$ cat config.mk
export PLATFORM = ihp-sg13g2
export DESIGN_NAME = m_uart_wbinit
export DESIGN_NICKNAME = d
export VERILOG_FILES = /design/src/rtl/m_uart_wbinit_pkg.sv /design/src/rtl/m_uart_wbinit_phy.sv /design/src/rtl/m_uart_wbinit.sv
export SDC_FILE = /design/constraint.sdc
export NUM_CORES = 1
export LEC_CHECK = 0
export BUFFER_PORTS_ARGS = -buffer_cell sg13g2_buf_2
export CORE_MARGIN = 17
export CORE_UTILIZATION = 60
export CTS_CLUSTER_SIZE = 6
export DETAILED_ROUTE_END_ITERATION = 6
export GPL_TIMING_DRIVEN = 0
export PLACE_DENSITY = 0.83
export SYNTH_ARGS = -nofsm -noshare
export SYNTH_HDL_FRONTEND = slang
export SYNTH_SLANG_ARGS = --single-unit
export TNS_END_PERCENT = 5
$ cat constraint.sdc
create_clock -name CLK_I -period 3.18 [get_ports CLK_I]
set_input_delay 0.636 -clock CLK_I [delete_from_list [all_inputs] [get_ports CLK_I]]
set_output_delay 0.636 -clock CLK_I [all_outputs]
set_load 0.005 [all_outputs]
$ cat src/rtl/m_uart_wbinit_pkg.sv
// Shared constants and types for the UART-to-Wishbone bridge.
package m_uart_wbinit_pkg;

  // Command and reply codes exchanged over the serial link.
  localparam logic [7:0] CmdWrite = 8'h57;  // 'W'
  localparam logic [7:0] CmdRead  = 8'h52;  // 'R'
  localparam logic [7:0] RspAck   = 8'h06;
  localparam logic [7:0] RspNak   = 8'h15;

  typedef enum logic [2:0] {
    StIdle,
    StGetAdr,
    StGetDat,
    StBus,
    StReply
  } cmd_state_e;

  typedef enum logic [1:0] {
    RxIdle,
    RxStart,
    RxData,
    RxStop
  } rx_state_e;

  typedef enum logic {
    TxIdle,
    TxSend
  } tx_state_e;

  // Multi-byte fields arrive LSB first; each new byte enters at the top.
  function automatic logic [31:0] shift_in_byte(input logic [31:0] acc, input logic [7:0] b);
    return {b, acc[31:8]};
  endfunction

endpackage

$ cat src/rtl/m_uart_wbinit_phy.sv
// 8N1 UART receiver and transmitter with shared bit period CLKDIV.
module m_uart_wbinit_phy
  import m_uart_wbinit_pkg::*;
#(
  parameter int unsigned CLKDIV = 104
) (
  input  logic       CLK_I,
  input  logic       RST_I,
  input  logic       usartRX,
  output logic       usartTX,
  output logic       rx_valid,
  output logic [7:0] rx_data,
  input  logic       tx_start,
  input  logic [7:0] tx_data,
  output logic       tx_busy
);

  localparam int unsigned CntW = $clog2(CLKDIV);
  localparam logic [CntW-1:0] BitLast  = CntW'(CLKDIV - 1);
  localparam logic [CntW-1:0] HalfLast = CntW'(CLKDIV / 2 - 1);

  // [1] is the synchronized line, [2] its previous value for edge detection.
  logic [2:0]      rx_sync_q;
  rx_state_e       rx_state_q;
  logic [CntW-1:0] rx_cnt_q;
  logic [2:0]      rx_bit_q;
  logic [7:0]      rx_sh_q;

  tx_state_e       tx_state_q;
  logic [CntW-1:0] tx_cnt_q;
  logic [3:0]      tx_bit_q;
  logic [8:0]      tx_sh_q;

  logic rx_s;
  assign rx_s    = rx_sync_q[1];
  assign tx_busy = (tx_state_q == TxSend);

  // Two-flop synchronizer plus one history flop for falling-edge detection.
  always_ff @(posedge CLK_I) begin
    if (!RST_I) rx_sync_q <= 3'b111;
    else        rx_sync_q <= {rx_sync_q[1:0], usartRX};
  end

  // Receiver: validate start at mid-bit, then sample data and stop at bit centres.
  always_ff @(posedge CLK_I) begin
    if (!RST_I) begin
      rx_state_q <= RxIdle;
      rx_cnt_q   <= '0;
      rx_bit_q   <= '0;
      rx_sh_q    <= '0;
      rx_valid   <= 1'b0;
      rx_data    <= '0;
    end else begin
      rx_valid <= 1'b0;
      case (rx_state_q)
        RxIdle: begin
          if (rx_sync_q[2] && !rx_s) begin
            rx_state_q <= RxStart;
            rx_cnt_q   <= '0;
          end
        end
        RxStart: begin
          if (rx_cnt_q == HalfLast) begin
            rx_cnt_q   <= '0;
            rx_bit_q   <= '0;
            rx_state_q <= rx_s ? RxIdle : RxData;
          end else begin
            rx_cnt_q <= rx_cnt_q + 1'b1;
          end
        end
        RxData: begin
          if (rx_cnt_q == BitLast) begin
            rx_cnt_q <= '0;
            rx_sh_q  <= {rx_s, rx_sh_q[7:1]};
            rx_bit_q <= rx_bit_q + 3'd1;
            if (rx_bit_q == 3'd7) rx_state_q <= RxStop;
          end else begin
            rx_cnt_q <= rx_cnt_q + 1'b1;
          end
        end
        RxStop: begin
          if (rx_cnt_q == BitLast) begin
            rx_cnt_q   <= '0;
            rx_state_q <= RxIdle;
            // A low stop bit is a framing error: drop the byte silently.
            if (rx_s) begin
              rx_valid <= 1'b1;
              rx_data  <= rx_sh_q;
            end
          end else begin
            rx_cnt_q <= rx_cnt_q + 1'b1;
          end
        end
        default: rx_state_q <= RxIdle;
      endcase
    end
  end

  // Transmitter: start bit, 8 data bits LSB first, stop bit, each CLKDIV cycles.
  always_ff @(posedge CLK_I) begin
    if (!RST_I) begin
      tx_state_q <= TxIdle;
      tx_cnt_q   <= '0;
      tx_bit_q   <= '0;
      tx_sh_q    <= '0;
      usartTX    <= 1'b1;
    end else begin
      case (tx_state_q)
        TxIdle: begin
          usartTX <= 1'b1;
          if (tx_start) begin
            tx_sh_q    <= {1'b1, tx_data};
            usartTX    <= 1'b0;
            tx_cnt_q   <= '0;
            tx_bit_q   <= '0;
            tx_state_q <= TxSend;
          end
        end
        TxSend: begin
          if (tx_cnt_q == BitLast) begin
            tx_cnt_q <= '0;
            // Bit 9 is the stop bit; its end returns the line to idle.
            if (tx_bit_q == 4'd9) begin
              tx_state_q <= TxIdle;
            end else begin
              usartTX  <= tx_sh_q[0];
              tx_sh_q  <= {1'b0, tx_sh_q[8:1]};
              tx_bit_q <= tx_bit_q + 4'd1;
            end
          end else begin
            tx_cnt_q <= tx_cnt_q + 1'b1;
          end
        end
        default: tx_state_q <= TxIdle;
      endcase
    end
  end

endmodule

$ cat src/rtl/m_uart_wbinit.sv
// UART command interpreter driving a single-beat Wishbone initiator.
module m_uart_wbinit
  import m_uart_wbinit_pkg::*;
#(
  parameter int unsigned CLKDIV = 104,
  parameter int unsigned ACKTMO = 255
) (
  input  logic        CLK_I,
  input  logic        RST_I,
  input  logic        usartRX,
  output logic        usartTX,
  output logic        CYC_O,
  output logic        STB_O,
  output logic        WE_O,
  output logic [31:0] ADR_O,
  output logic [31:0] DAT_O,
  output logic [3:0]  SEL_O,
  input  logic        ACK_I,
  input  logic [31:0] DAT_I,
  output logic        busy
);

  localparam int unsigned TmoW = $clog2(ACKTMO + 1);
  localparam logic [TmoW-1:0] TmoLast = TmoW'(ACKTMO - 1);

  logic       rx_valid;
  logic [7:0] rx_data;
  logic       tx_busy;

  cmd_state_e      state_q;
  logic            is_wr_q;
  logic [1:0]      byte_cnt_q;
  logic [31:0]     adr_sh_q;
  logic [31:0]     dat_sh_q;
  logic [TmoW-1:0] tmo_q;
  logic [31:0]     reply_q;
  logic [2:0]      reply_left_q;
  logic            tx_start_q;
  logic [7:0]      tx_data_q;

  m_uart_wbinit_phy #(
    .CLKDIV(CLKDIV)
  ) u_phy (
    .CLK_I   (CLK_I),
    .RST_I   (RST_I),
    .usartRX (usartRX),
    .usartTX (usartTX),
    .rx_valid(rx_valid),
    .rx_data (rx_data),
    .tx_start(tx_start_q),
    .tx_data (tx_data_q),
    .tx_busy (tx_busy)
  );

  // Command FSM: collect address/data, run one bus cycle, stream the reply.
  always_ff @(posedge CLK_I) begin
    if (!RST_I) begin
      state_q      <= StIdle;
      is_wr_q      <= 1'b0;
      byte_cnt_q   <= '0;
      adr_sh_q     <= '0;
      dat_sh_q     <= '0;
      tmo_q        <= '0;
      reply_q      <= '0;
      reply_left_q <= '0;
      tx_start_q   <= 1'b0;
      tx_data_q    <= '0;
      CYC_O        <= 1'b0;
      STB_O        <= 1'b0;
      WE_O         <= 1'b0;
      ADR_O        <= '0;
      DAT_O        <= '0;
      SEL_O        <= '0;
      busy         <= 1'b0;
    end else begin
      tx_start_q <= 1'b0;
      case (state_q)
        StIdle: begin
          if (rx_valid) begin
            busy       <= 1'b1;
            byte_cnt_q <= '0;
            if (rx_data == CmdWrite) begin
              is_wr_q <= 1'b1;
              state_q <= StGetAdr;
            end else if (rx_data == CmdRead) begin
              is_wr_q <= 1'b0;
              state_q <= StGetAdr;
            end else begin
              reply_q      <= {24'h0, RspNak};
              reply_left_q <= 3'd1;
              state_q      <= StReply;
            end
          end
        end
        StGetAdr: begin
          if (rx_valid) begin
            adr_sh_q   <= shift_in_byte(adr_sh_q, rx_data);
            byte_cnt_q <= byte_cnt_q + 2'd1;
            if (byte_cnt_q == 2'd3) begin
              if (is_wr_q) begin
                state_q <= StGetDat;
              end else begin
                // Reads launch straight away; DAT_O keeps its last value.
                state_q <= StBus;
                tmo_q   <= '0;
                CYC_O   <= 1'b1;
                STB_O   <= 1'b1;
                SEL_O   <= 4'hF;
                WE_O    <= 1'b0;
                ADR_O   <= shift_in_byte(adr_sh_q, rx_data);
              end
            end
          end
        end
        StGetDat: begin
          if (rx_valid) begin
            dat_sh_q   <= shift_in_byte(dat_sh_q, rx_data);
            byte_cnt_q <= byte_cnt_q + 2'd1;
            if (byte_cnt_q == 2'd3) begin
              state_q <= StBus;
              tmo_q   <= '0;
              CYC_O   <= 1'b1;
              STB_O   <= 1'b1;
              SEL_O   <= 4'hF;
              WE_O    <= 1'b1;
              ADR_O   <= adr_sh_q;
              DAT_O   <= shift_in_byte(dat_sh_q, rx_data);
            end
          end
        end
        StBus: begin
          if (ACK_I && STB_O) begin
            CYC_O   <= 1'b0;
            STB_O   <= 1'b0;
            state_q <= StReply;
            if (is_wr_q) begin
              reply_q      <= {24'h0, RspAck};
              reply_left_q <= 3'd1;
            end else begin
              reply_q      <= DAT_I;
              reply_left_q <= 3'd4;
            end
          end else if (tmo_q == TmoLast) begin
            CYC_O        <= 1'b0;
            STB_O        <= 1'b0;
            reply_q      <= {24'h0, RspNak};
            reply_left_q <= 3'd1;
            state_q      <= StReply;
          end else begin
            tmo_q <= tmo_q + 1'b1;
          end
        end
        StReply: begin
          // tx_start_q guards the one cycle before the PHY reports busy.
          if (!tx_busy && !tx_start_q) begin
            if (reply_left_q == 3'd0) begin
              state_q <= StIdle;
              busy    <= 1'b0;
            end else begin
              tx_start_q   <= 1'b1;
              tx_data_q    <= reply_q[7:0];
              reply_q      <= {8'h0, reply_q[31:8]};
              reply_left_q <= reply_left_q - 3'd1;
            end
          end
        end
        default: state_q <= StIdle;
      endcase
    end
  end

endmodule

==> results of run 1 <==
[cell usage in the layout, fill, tap and decap left out, types with 23 or more instances in the layout]
master,count
nand2b_1,57
nor2_1,76
dfrbpq_1,236
mux2_1,47
a21oi_1,205
and3_1,23
tiehi,236
nor3_1,64
a22oi_1,27
nand3_1,29
buf_1,161
o21ai_1,101
inv_1,32
buf_16,41
buf_2,145
nand2_1,147
[layer usage]
metal | GRT usage [%] | vias up | part of all wire (%)
Metal1 | - | 5388 | -
Metal2 | 30.4 | 4778 | 53
Metal3 | 17.8 | 347 | 43
Metal4 | 0.339 | 4 | 4.5
Metal5 | 0 | - | 0.035
[stage by stage]
stage | util (%) | cell area, um^2 | power (uW) | worst slack [ps] | hold WS, ps
6_report | 77.2 | 27100 | 7490 | 1300 | 267
3_5_place_dp | 71.4 | 25100 | 4540 | 1190 | 264
4_1_cts | 77.2 | 27100 | 7490 | 1340 | 270
5_1_grt | 77.2 | 27100 | 7650 | 1190 | 292
2_1_floorplan | - | 23400 | 4410 | 1690 | 253
3_3_place_gp | 69.4 | 24400 | 4500 | 1430 | 257
[flip-flops by register name (all words and copies together) (netlist names), 8 cells and up]
register	count
u_phy.rx_data	8
u_phy.rx_sh_q	8
u_phy.tx_sh_q	9
tmo_q	8
tx_data_q	8
DAT_O	32
reply_q	32
adr_sh_q	32
ADR_O	32
dat_sh_q	24
[worst max path at each step]
stage | startpoint | endpoint | slack [ps] | depth (start not counted)
finish | state_q[1]$_SDFFE_PN0P_ | ADR_O[24]$_SDFFE_PN0P_ | 1300 | 12
global route | state_q[1]$_SDFFE_PN0P_ | ADR_O[7]$_SDFFE_PN0P_ | 1190 | 12
CTS | state_q[1]$_SDFFE_PN0P_ | ADR_O[29]$_SDFFE_PN0P_ | 1340 | 12
detailed placement | RST_I | ADR_O[18]$_SDFFE_PN0P_ | 1190 | 7
global placement | ACK_I | reply_q[17]$_SDFFE_PN0P_ | 1430 | 7
floorplan | ACK_I | reply_left_q[1]$_SDFFE_PN0P_ | 1690 | 7
[synthesized netlist by cell type (19+ instances only)]
| cell | count | area share, % |
|---|---|---|
| a21o_1 | 19 | 1.1 |
| a21oi_1 | 205 | 8.6 |
| a22oi_1 | 27 | 1.4 |
| and3_1 | 23 | 1.3 |
| buf_1 | 66 | 2.2 |
| buf_2 | 38 | 1.6 |
| buf_4 | 22 | 1.5 |
| dfrbpq_1 | 236 | 53 |
| inv_1 | 32 | 0.80 |
| mux2_1 | 47 | 3.9 |
| nand2_1 | 147 | 4.9 |
| nand2b_1 | 57 | 2.4 |
| nand3_1 | 29 | 1.2 |
| nor2_1 | 76 | 2.5 |
| nor3_1 | 64 | 2.7 |
| o21ai_1 | 101 | 4.2 |
[final cells by class]
| class | count | area (um^2) |
|---|---|---|
| buffer | 132 | 1310 |
| tie | 236 | 1710 |
| fill | 1448 | 8020 |
| clock buffer | 49 | 2030 |
| timing repair buffer | 202 | 1660 |
| clock inverter | 1 | 10.9 |
| sequential | 236 | 11600 |
| inverter | 34 | 189 |
| multi-input combinational | 895 | 8630 |
[critical path, cell delays in order (launching register included)]
cell	delay, ps
dfrbpq_1	170
buf_4	100
buf_8	70
buf_1	170
nand2b_1	90
buf_4	80
buf_1	150
nor2_2	190
buf_2	140
buf_1	210
mux2_1	210
nor2_1	100
nor3_1	50
[power breakdown]
group / internal [uW] / total, uW / switching [uW]
combinational: 158 / 423 / 265
sequential: 4090 / 4100 / 17.0
clock: 2030 / 2960 / 936
total: 6270 / 7490 / 1220
[kinds of logic after synthesis]
kind of cell	count (synthesis)	share of synthesized area, %
AND/OR/NAND/NOR	478	19.4
AO/OA/AOI/OAI	355	15.5
flip-flops	236	53.3
buffers and inverters	166	6.89
multiplexers	47	3.93
XOR/XNOR	15	1.00
other	1	0.0335
==> results.md, run 1 <==
- Final setup violation count: 0
- Max clock buf depth: 3
- Global Route Usage Sum: 11.8%
- Initial antenna violation count: 0
- Endpoint, Worst Hold: u_phy.rx_sync_q[1]$_SDFF_PN1_
- Yosys reg bits: 236
- TritonCTS clock tree: built
- Post-CTS Hold Buffers: 0
- Chip Width: 224 um
- DP Wirelength: roughly 35 mm
- CTS clk-pin slew, worst paths: 20 ps
- Hold depth: 1
- Wire length of the first global-routing pass: 70.2 mm
- CP required: 3360 ps
- LEAKAGE: just under 0.7 uW
- Vias in the first global route: 10300
- Power Density: 276 nW/um^2
- Avg Inst Size Synth: 16.7 um^2
- H-tree levels: 3
- Synth-to-Final Area Change: 24.9%
- CP Class: reg -> reg
- Starting Density: 61.8%
- Rel. slew slack: 88.3%
- Synth Flop Type: dfrbpq_1
- Worst vdd ir: 4040 uV
- Drt total wl: 45.3 mm
- R2r startpoint: state_q[1]$_SDFFE_PN0P_
- DR WL Metal4: 2.05 mm
- Post-CTS setup buffers: 0
- Post-placement cell count: 1735
- Mapped Area: between 20000 and 25000 um^2
- Port Buffers: around 110
- CTS Root Cell: buf_8
- Post-route ant nets: 0
- N_taps: 0
- Die span in y: 224 um
- Routed len/inst: 25.4 um
- F_max: 0.532 GHz
- Later-pin clock latency in the skew report: 310 ps
- Post-CTS resize count: 0
- Final std cells w/o fill: 1785
- Largest net degree at the start of global routing: 9
- DIE AREA: ~50000 um^2
- Vias per inst: 5.89
- Rows: 49
- Hold crit path type: reg -> reg
- Synth Warn #: 1
- Post-synthesis cell type count: 35
- Clock sinks: 236
- Gr ovfl total: 0
- GPL Wtd Cong: 0.495
- Hold Path Origin: u_phy.rx_sync_q[0]$_SDFF_PN1_
- Pins over their slew limit: 0
- Layout Skew: 10.2 ps
- Crit-path max FO: 8
- Hold Fails Final Rpt: 0
- Final period util: 59.1%
- Post-synthesis sequential area ratio: 53.3%
- Diode count: 0
- Outcome: finished clean
- Synth Instances: 1298
- Setup TNS Final: 0 ps
- Cell count of the worst reg-to-reg path: 12
- Maxcap violations: 0
- Worst setup SP type: register
- FF-to-FF setup slack: 1300 ps
- Metal2 Wirelength: 23.9 mm
- Final #Nets: 1822
- Share of cells above drive strength 1: 13.4%
- Max-fanout violation count: 0
- Data arrival time of the critical path: 2060 ps
- Pre-Repair DR Iteration Count: 4
- Vias: 10500
- RSZ-0062 raised after global routing: false
- Critical Path End Type: register
- RR Endpoint: ADR_O[24]$_SDFFE_PN0P_
- Metal3 wire len: 19.3 mm
- Drt drc: 0
- # IOs: 109
- Fin crit period: 1880 ps
- Initial DRC Count: 702
- Core area: approximately 35000 um^2
- Number of CTS-inserted buffers: 49
- Worst Tran Pin Value: between 200 and 300 ps
No activity file was read; power rests on OpenSTA's default activity.
==> run 2, diff against run 1 <==
--- a/config.mk
+++ b/config.mk
@@ -5,13 +5,14 @@
 export SDC_FILE = /design/constraint.sdc
 export NUM_CORES = 1
 export LEC_CHECK = 0
+export ABC_AREA = 1
 export BUFFER_PORTS_ARGS = -buffer_cell sg13g2_buf_2
 export CORE_MARGIN = 17
-export CORE_UTILIZATION = 60
+export CORE_UTILIZATION = 59
 export CTS_CLUSTER_SIZE = 6
 export DETAILED_ROUTE_END_ITERATION = 6
 export GPL_TIMING_DRIVEN = 0
-export PLACE_DENSITY = 0.83
+export PLACE_DENSITY = 0.82
 export SYNTH_ARGS = -nofsm -noshare
 export SYNTH_HDL_FRONTEND = slang
 export SYNTH_SLANG_ARGS = --single-unit
==> constraint.sdc (replaced) <==
create_clock -name CLK_I -period 1.9 [get_ports CLK_I]
set_input_delay 0.38 -clock CLK_I [delete_from_list [all_inputs] [get_ports CLK_I]]
set_output_delay 0.38 -clock CLK_I [all_outputs]
set_load 0.005 [all_outputs]
==> results.md, run 2 <==
- Outcome: finished clean
- Post-synthesis sequential area ratio: 55.1% (+1.8 points)
- Chip Width: 223 um (-0.72%)
- Final #Nets: 1833 (+0.60%)
- Gr ovfl total: 0 (unchanged)
- Hold Fails Final Rpt: 0 (unchanged)
- Drt total wl: 42.3 mm (-6.5%)
- Total power draw: 12400 uW (+65%)
- DIE AREA: 49500 um^2 (-1.4%)
- Post-route ant nets: 0 (unchanged)
- Mapped Area: 21000 um^2 (-3.3%)
- Starting Density: 60.2% (-1.6 points)
- Area leader, netlist: dfrbpq_1
- Cell count of the worst reg-to-reg path: 15 (+3)
- Crit-path max FO: 8 (unchanged)
- F_max: 0.552 GHz (+3.8%)
- Diode count: 0 (unchanged)
- Pins over their slew limit: 0 (unchanged)
- Later-pin clock latency in the skew report: 310 ps (about the same)
- Leading cell types in the layout, fill and taps excluded: 236 x dfrbpq_1, 236 x tiehi, 204 x a21oi_1
- Data arrival time of the critical path: 1990 ps (-70 ps)
- Max-fanout violation count: 0 (unchanged)
- Yosys reg bits: 236 (unchanged)
- Fin crit period: 1810 ps (-68.2 ps)
- Pre-Repair DR Iteration Count: 5 (+1)
- Reg area: 11600 um^2 (unchanged)
- Rel. slew slack: 87.6% (-0.67 points)
- CTS Root Cell: buf_8
- Final setup violation count: 0 (unchanged)
- Clock sinks: 236 (unchanged)
- Drt drc: 0 (unchanged)
- Synth Flop Type: dfrbpq_1
- Final period util: 95.4% (+36 points)
- Post-synthesis cell type count: 32 (-8.6%)
- GPL Wtd Cong: 0.508 (+2.7%)
- Wire length of the first global-routing pass: 66.7 mm (-5.0%)
- Most frequent cell after synthesis: dfrbpq_1
- N_taps: 0 (unchanged)
- LEAKAGE: 0.705 uW (+4.2%)
- Synth top cells by count: 236 x dfrbpq_1, 204 x a21oi_1, 149 x nor2_1, 130 x o21ai_1, 125 x inv_1
- CP required: 2080 ps (-1280 ps)
- Core area: 34900 um^2 (-0.76%)
- CTS clk-pin slew, worst paths: 20 ps (about the same)
- Worst setup SP type: register
- Vias in the first global route: 10300 (-0.46%)
- Global Route Usage Sum: 11.4% (-0.35 points)
- Avg Inst Size Synth: 15.8 um^2 (-5.2%)
- Worst vdd ir: 13400 uV (+230%)
- Layout Skew: 9.74 ps (-0.464 ps)
- Share of cells above drive strength 1: 14.8% (+1.3 points)
- Synth Warn #: 1 (unchanged)
- Post-synth top area share: 55.1% (+1.8 points)
- Post-placement cell count: 1746 (+0.63%)
- Die span in y: 223 um (-0.72%)
- Vias per inst: 5.60 (-4.9%)
- Power Density: 471 nW/um^2 (+70%)
- Fill count: 1530 (+5.7%)
- Worst Tran Pin Value: 310 ps (+16.7 ps)
- Port Buffers: 107 (unchanged)
- RSZ-0062 raised after global routing: false
- Final std cells w/o fill: 1796 (+0.62%)
- Routed len/inst: 23.6 um (-7.1%)
- Number of CTS-inserted buffers: 49 (unchanged)
- Synth Instances: 1324 (+2.0%)
- CP Class: reg -> reg
- Max clock buf depth: 3 (unchanged)
- Top area cells in the synthesized netlist: dfrbpq_1 55%, a21oi_1 8.8%, o21ai_1 5.6%, nor2_1 5.2%, nand2_1 3.8%
- Critical Path End Type: register
- Synth-to-Final Area Change: 25.3%
- # IOs: 109 (unchanged)
- Largest net degree at the start of global routing: 9 (unchanged)
- DP Wirelength: 32.9 mm (-5.5%)
- Hold crit path type: in -> reg
- Rows: 49 (unchanged)
- Maxcap violations: 0 (unchanged)
- Initial DRC Count: 591 (-16%)
- Initial antenna violation count: 0 (unchanged)
- Vias: 10100 (-4.3%)
- Hold WS: 232 ps (-35.4 ps)
- Post-CTS setup buffers: 0 (unchanged)
- Hold depth: 2 (+1)
- H-tree levels: 3 (unchanged)
- TritonCTS clock tree: built
- Area of the multi-input gates: 7610 um^2 (-12%)
==> run 2: cell type report <==
class                      instances  area share (%)
timing repair buffer             187            5.98
inverter                         134            2.91
sequential                       236            44.0
tie                              236            6.52
clock inverter                     1          0.0414
multi-input combinational        863            29.0
clock buffer                      49            7.71
buffer                            90            3.91
==> run 2: cell families (layout without fill, tap and decap cells) <==
| logic type | Yosys count | after routing | synth area share (%) |
|---|---|---|---|
| AOI/OAI and AO/OA | 364 | 364 | 16.2 |
| xor gates and xnor gates | 3 | 3 | 0.208 |
| buffers and inverters | 224 | 461 | 8.55 |
| DFF | 236 | 236 | 55.1 |
| other | 1 | 236 | 0.0346 |
| and+or+nand+nor | 496 | 496 | 19.9 |
==> run 2: metal layers <==
metal	track usage, %	part of all wire, %	wire length [um]	vias up
Metal5	0	0.026	11	-
Metal4	0.186	3.9	1630	2
Metal3	17.9	43	18400	298
Metal2	28.6	53	22300	4515
Metal1	-	-	-	5247
==> run 2: path summary, 6_finish.rpt <==
check                                startpoint                            end  slack (ps)
hold reg to reg   u_phy.rx_sync_q[0]$_SDFF_PN1_  u_phy.rx_sync_q[1]$_SDFF_PN1_         270
setup reg to reg        state_q[1]$_SDFFE_PN0P_       reply_q[24]$_SDFFE_PN0P_          90
hold / removal                          usartRX  u_phy.rx_sync_q[0]$_SDFF_PN1_         230
setup / recovery        state_q[1]$_SDFFE_PN0P_       reply_q[24]$_SDFFE_PN0P_          90
==> run 2: through the flow <==
| stage | util, % | TNS [ps] | instance area [um^2] | setup WS, ps |
|---|---|---|---|---|
| final | 75.4 | 0 | 26300 | 87.4 |
| after detailed placement | 69.5 | -7930 | 24200 | -332 |
| after global routing | 75.4 | 0 | 26300 | 0.949 |
| after global placement | 67.9 | 0 | 23600 | 249 |
| after floorplan | - | 0 | 22700 | 655 |
| after CTS | 75.4 | 0 | 26300 | 24.1 |
==> run 2: what timing repair did <==
action	CTS	global route
endpoints found under the setup margin	30	24
hold buffers	0	0
endpoints found under the hold margin	0	0
gates cloned	0	0
gates resized for setup	6	2
==> run 2: where the power goes <==
part	total, uW	switching (uW)	internal (uW)
logic	523	336	187
clock network	4970	1580	3390
registers	6870	26.7	6850
total	12400	1940	10400
==> run 2: critical path, stage by stage (launching register included) <==
cell,delay (ps)
dfrbpq_1,190
buf_8,90
nand2_2,70
nor2_2,90
buf_4,140
nand3_1,90
buf_4,90
buf_2,120
nand3_1,100
buf_8,110
buf_16,70
buf_4,140
buf_16,100
buf_2,150
nand2_2,90
a21oi_2,60
